<file path="src/rtl/mas_alu_seq_exec.sv">
// Sequential ALU: one command in flight, shifts executed one bit per cycle.
// IDLE accepts a command, EXEC iterates shifts then finalises, DONE holds the
// registered response until the consumer takes it.
module mas_alu_seq_exec #(
    parameter int unsigned BLEN = 32
) (
    input  logic            clk,
    input  logic            rst_n,
    input  logic            req_valid,
    output logic            req_ready,
    input  logic [2:0]      req_cmd,
    input  logic [BLEN-1:0] req_op1,
    input  logic [BLEN-1:0] req_op2,
    output logic            rsp_valid,
    input  logic            rsp_ready,
    output logic [BLEN-1:0] rsp_res,
    output logic            rsp_carry,
    output logic            rsp_err,
    output logic            busy
);

    localparam int unsigned SHW = $clog2(BLEN);

    // One-hot state encoding
    localparam logic [2:0] ST_IDLE = 3'b001;
    localparam logic [2:0] ST_EXEC = 3'b010;
    localparam logic [2:0] ST_DONE = 3'b100;

    localparam logic [2:0] CMD_ADD = 3'd0;
    localparam logic [2:0] CMD_SUB = 3'd1;
    localparam logic [2:0] CMD_SRL = 3'd2;
    localparam logic [2:0] CMD_SLL = 3'd3;
    localparam logic [2:0] CMD_SRA = 3'd4;
    localparam logic [2:0] CMD_XOR = 3'd5;

    logic [2:0]      state_q, state_d;
    logic [2:0]      cmd_q, cmd_d;
    logic [BLEN-1:0] op1_q, op1_d;     // doubles as the shift working register
    logic [BLEN-1:0] op2_q, op2_d;
    logic [SHW-1:0]  count_q, count_d;
    logic [BLEN-1:0] res_q, res_d;
    logic            carry_q, carry_d;
    logic            err_q, err_d;

    logic [BLEN:0]   sum;
    logic [BLEN:0]   diff;
    logic            req_is_shift;

    // Wide add/subtract; bit BLEN is the carry-out or the borrow
    always_comb begin
        sum  = {1'b0, op1_q} + {1'b0, op2_q};
        diff = {1'b0, op1_q} - {1'b0, op2_q};
        req_is_shift = (req_cmd == CMD_SRL) || (req_cmd == CMD_SLL) || (req_cmd == CMD_SRA);
    end

    // Next-state, operand capture, shift iteration and result finalisation
    always_comb begin
        state_d = state_q;
        cmd_d   = cmd_q;
        op1_d   = op1_q;
        op2_d   = op2_q;
        count_d = count_q;
        res_d   = res_q;
        carry_d = carry_q;
        err_d   = err_q;

        case (state_q)
            ST_IDLE: begin
                if (req_valid && req_ready) begin
                    cmd_d   = req_cmd;
                    op1_d   = req_op1;
                    op2_d   = req_op2;
                    count_d = req_is_shift ? req_op2[SHW-1:0] : '0;
                    state_d = ST_EXEC;
                end
            end
            ST_EXEC: begin
                if (count_q != '0) begin
                    count_d = count_q - SHW'(1);
                    case (cmd_q)
                        CMD_SRL: op1_d = {1'b0, op1_q[BLEN-1:1]};
                        CMD_SLL: op1_d = {op1_q[BLEN-2:0], 1'b0};
                        CMD_SRA: op1_d = {op1_q[BLEN-1], op1_q[BLEN-1:1]};
                        default: op1_d = op1_q;
                    endcase
                end else begin
                    res_d   = '0;
                    carry_d = 1'b0;
                    err_d   = 1'b0;
                    case (cmd_q)
                        CMD_ADD: begin
                            res_d   = sum[BLEN-1:0];
                            carry_d = sum[BLEN];
                        end
                        CMD_SUB: begin
                            res_d   = diff[BLEN-1:0];
                            carry_d = diff[BLEN];
                        end
                        CMD_SRL, CMD_SLL, CMD_SRA: res_d = op1_q;
                        CMD_XOR: res_d = op1_q ^ op2_q;
                        default: err_d = 1'b1;
                    endcase
                    state_d = ST_DONE;
                end
            end
            ST_DONE: begin
                if (rsp_ready) begin
                    state_d = ST_IDLE;
                end
            end
            default: state_d = ST_IDLE;
        endcase
    end

    // State and datapath registers
    always_ff @(posedge clk or negedge rst_n) begin
        if (!rst_n) begin
            state_q <= ST_IDLE;
            cmd_q   <= '0;
            op1_q   <= '0;
            op2_q   <= '0;
            count_q <= '0;
            res_q   <= '0;
            carry_q <= 1'b0;
            err_q   <= 1'b0;
        end else begin
            state_q <= state_d;
            cmd_q   <= cmd_d;
            op1_q   <= op1_d;
            op2_q   <= op2_d;
            count_q <= count_d;
            res_q   <= res_d;
            carry_q <= carry_d;
            err_q   <= err_d;
        end
    end

    // Gating with rst_n keeps req_ready low while reset is held
    assign req_ready = (state_q == ST_IDLE) && rst_n;
    assign rsp_valid = (state_q == ST_DONE);
    assign busy      = (state_q != ST_IDLE);
    assign rsp_res   = res_q;
    assign rsp_carry = carry_q;
    assign rsp_err   = err_q;

`ifndef SYNTHESIS
    a_cmd_known: assert property (@(posedge clk) disable iff (!rst_n)
        (req_valid && req_ready) |-> !$isunknown(req_cmd))
        else $error("req_cmd unknown at accept");

    a_rsp_stable: assert property (@(posedge clk) disable iff (!rst_n)
        (rsp_valid && !rsp_ready) |=>
            ($stable(rsp_res) && $stable(rsp_carry) && $stable(rsp_err)))
        else $error("rsp_* changed under backpressure");
`endif

endmodule

</file>
<file path="config.mk">
export PLATFORM = asap7
export DESIGN_NAME = mas_alu_seq_exec
export DESIGN_NICKNAME = d
export VERILOG_FILES = /design/src/rtl/mas_alu_seq_exec.sv
export SDC_FILE = /design/constraint.sdc
export NUM_CORES = 1
export LEC_CHECK = 0
export ABC_AREA = 1
export BUFFER_PORTS_ARGS = -buffer_cell BUFx2_ASAP7_75t_R
export CELL_PAD_IN_SITES_DETAIL_PLACEMENT = 1
export CELL_PAD_IN_SITES_GLOBAL_PLACEMENT = 2
export CORE_MARGIN = 2
export CORE_UTILIZATION = 40
export CORNER = TC
export CTS_BUF_LIST = BUFx2_ASAP7_75t_R
export DETAILED_ROUTE_END_ITERATION = 12
export PLACE_DENSITY = 0.92
export SYNTH_ARGS = -nofsm -noshare
export SYNTH_HDL_FRONTEND = slang
export SYNTH_SLANG_ARGS = --single-unit
</file>
<file path="constraint.sdc">
# times in ps, capacitances in fF
create_clock -name clk -period 420 [get_ports clk]
set_clock_uncertainty 20 [all_clocks]
set_input_delay 63 -clock clk [delete_from_list [all_inputs] [get_ports clk]]
set_output_delay 63 -clock clk [all_outputs]
set_load 5 [all_outputs]
</file>
==> impl_results.md <==
- Critical Path End Type: flop
- Worst-Margin Slew: 219 ps
- Top FF cell, synth: DFFASRHQNx1
- RSZ-0062 raised after global routing: false
- Area of the core: 436 um^2
- Die Y: 25.0 um
- Initial Utilization: 40.6%
- FMAX: 2.45 GHz
- Routed len/inst: 2.59 um
- Total I/O pin count: 108
- Iter 0 DRT Violations: 300
- Critical Path RT: 483 ps
- Final HPWL DP: 4140 um
- Vias per inst: 7.42
- Hold Violations, Final: 0
- # rows: 77
- Router iterations before antenna repair: 4
- Setup crit start kind: flop
- Synth top area cells: DFFASRHQNx1 23%, AOI21x1 13%, NOR2x1 9.3%, NAND2x1 9.2%, OAI21x1 7.8%
- Sink Count: 109
- Largest net degree at the start of global routing: 110
- Design area: 206 um^2
- Vias in the first global route: 14.1k
- Flop-to-flop setup slack: 12 ps
- Slew margin rel.: 31.4%
- Syn Inst Count: 1,527
- Post-synth top area cell: DFFASRHQNx1
- Worst-path cell chain: AND3x1 -> AND3x1 -> NAND2x1 -> BUFx6f -> AO221x1 -> AOI21x1 -> AOI22x1
- CTS root buffer: BUFx2
- Fin nets: 1,964
- WL final: 5310 um
- Slowest-stage cell, CP: DFFASRHQNx1
- Gr usage total: 10.3%
- Cell Area, Placed: 191 um^2
- Routability cong.: 0.595
- Die X-Extent: 25.0 um
- Sequential share of the synthesized area: 23.3%
- CTS tree: built
- Mean Syn Cell Area: 0.116 um^2
- Worst Hold Class: in2async
- Global route overflow: 0
- Share of post-route cells with drive strength above 1: 29.4%
- Final Critical Period: 408 ps
- Total CTS buffers: 9
- TNS Setup: 0 ps
- Post-cts repair resize count: 0
- Fin. max-slew vios: 0
- Top-area cell type share of the netlist area: 23.3%
- Outcome: complete, no violations
- Worst-path clk slew: 66 ps
- Port Buffer Count: 107
- CP max stage delay: 87 ps
- Max cap viols: 0
- Crit path arrival time: 471 ps
- Number of synthesized register bits: 109
- Most used cell, CP: AND3x1
- Cell area after synthesis: 177 um^2
- Area growth, synth to finish: 16.2%
- H-tree lvl count: 3
- Die area: 627 um^2
- First-pass GRT wire length: 8080 um
- Remaining DRCs: 0
- Clock Latency Late Sink: 89 ps
- Tcrit/Tclk final: 97.2%
- Clk buf depth: 2
- Worst Path Class, Setup: reg2reg
- Async SR Flop Fraction: 100%
- Routed via count: 15.2k
- Worst-path fanout max: 55
- Distinct cells, synth: 40
- YS warnings: 1
- Antenna Diode Count: 0
- Setup violations, final: 0
- Antenna-violating nets left: 0
metrics by stage:
stage / hold slack (ps) / cells / utilization [%] / worst slack, ps
final: 11.9 / 2050 / 47.2 / 11.7
after global routing: 1.49 / 2050 / 47.2 / 2.55
after CTS: 0.121 / 2043 / 47.1 / 11.2
after detailed placement: 39.2 / 1854 / 43.8 / 22.4
after global placement: 38.3 / 1854 / 43.8 / 31.0
after floorplan: 16.3 / 1635 / - / 46.4
cell usage after synthesis (24+ instances only):
cell         number
AO21x1           96
AND2x2           45
AOI21x1         191
XOR2x2           41
XNOR2x2          24
NOR2x1          189
BUFx2            45
INVx1           209
AO22x1           34
OAI21x1         118
DFFASRHQNx1     109
AO221x1          25
NAND2x1         186
AND3x1           26
OA21x2           76
worst paths after layout:
check | startpoint | endpoint | depth (start not counted)
worst min-delay path | rst_n | state_q[2]$_DFFE_PN0P_ | 4
min in group clk | req_op2[30] | op2_q[30]$_DFFE_PN0P_ | 5
worst max register to register | count_q[0]$_DFFE_PN0P_ | rsp_res[11]$_DFFE_PN0P_ | 7
worst max-delay path | count_q[0]$_DFFE_PN0P_ | rsp_res[11]$_DFFE_PN0P_ | 7
worst min register to register | rsp_res[6]$_DFFE_PN0P_ | rsp_res[6]$_DFFE_PN0P_ | 1
max in group asynchronous | rst_n | rsp_res[17]$_DFFE_PN0P_ | 4
area by class of cell:
class,count,area [um^2]
Clock buffer,9,0.656
Clock inverter,7,0.919
Fill cell,3156,230
Inverter,216,9.55
Multi-Input combinational cell,1123,119
Sequential cell,109,41.3
Tap cell,154,4.49
Tie cell,109,4.77
Timing Repair Buffer,323,24.5
cells in the final DEF, fill, tap and decap left out, types with 10 or more instances in the layout:
cell           n
BUFx2        290
INVx1        209
AOI21x1      191
NOR2x1       189
NAND2x1      186
OAI21x1      118
DFFASRHQNx1  109
TIEHIx1      109
AO21x1        96
OA21x2        76
AND2x2        45
XOR2x2        41
BUFx3         38
AO22x1        34
AND3x1        26
AO221x1       25
XNOR2x2       24
AOI22x1       13
NAND3x1       10
timing repair:
action,4_1_cts,5_1_grt
setup buffers,0,5
hold buffers,173,2
endpoints found under the hold margin,173,2
endpoints found under the setup margin,0,6
worst max-delay path: cells and delay by family (launching register included):
| kind | cells | cell delay (ps) |
|---|---|---|
| AOI/OAI and AO/OA | 3 | 95 |
| DFF | 1 | 87 |
| buffers and inverters | 1 | 29 |
| and+or+nand+nor | 3 | 104 |
flip-flops by register name, summed over array words and instances (netlist names):
register   count
count_q        5
rsp_err        1
op2_q         32
state_q        3
op1_q         32
rsp_carry      1
rsp_res       32
cmd_q          3
per-layer routing:
layer | share of wire (%) | wire [um] | GRT usage, % | up-vias
M3 | 49 | 2620 | 21.0 | 876
M5 | 2.2 | 118 | 1.99 | 4
M7 | 0 | 0 | 0 | -
M2 | 39 | 2060 | 24.2 | 8613
M6 | 0.019 | 1 | 0 | 0
M1 | - | - | - | 5641
M4 | 9.6 | 512 | 2.64 | 87
logic make-up (layout without fill, tap and decap cells):
group / count (synthesis) / after routing / share of synthesized area [%]
buffers and inverters: 294 / 555 / 9.19
and+or+nand+nor: 486 / 486 / 24.9
DFF: 109 / 109 / 23.3
other: 1 / 109 / 0.0247
adders and majority gates: 6 / 6 / 0.527
AOI/OAI and AO/OA: 566 / 566 / 36.1
xor gates and xnor gates: 65 / 65 / 5.89
Power is not shown: default switching activity piles up to over one toggle a cycle in this logic, so the estimate is an artifact.
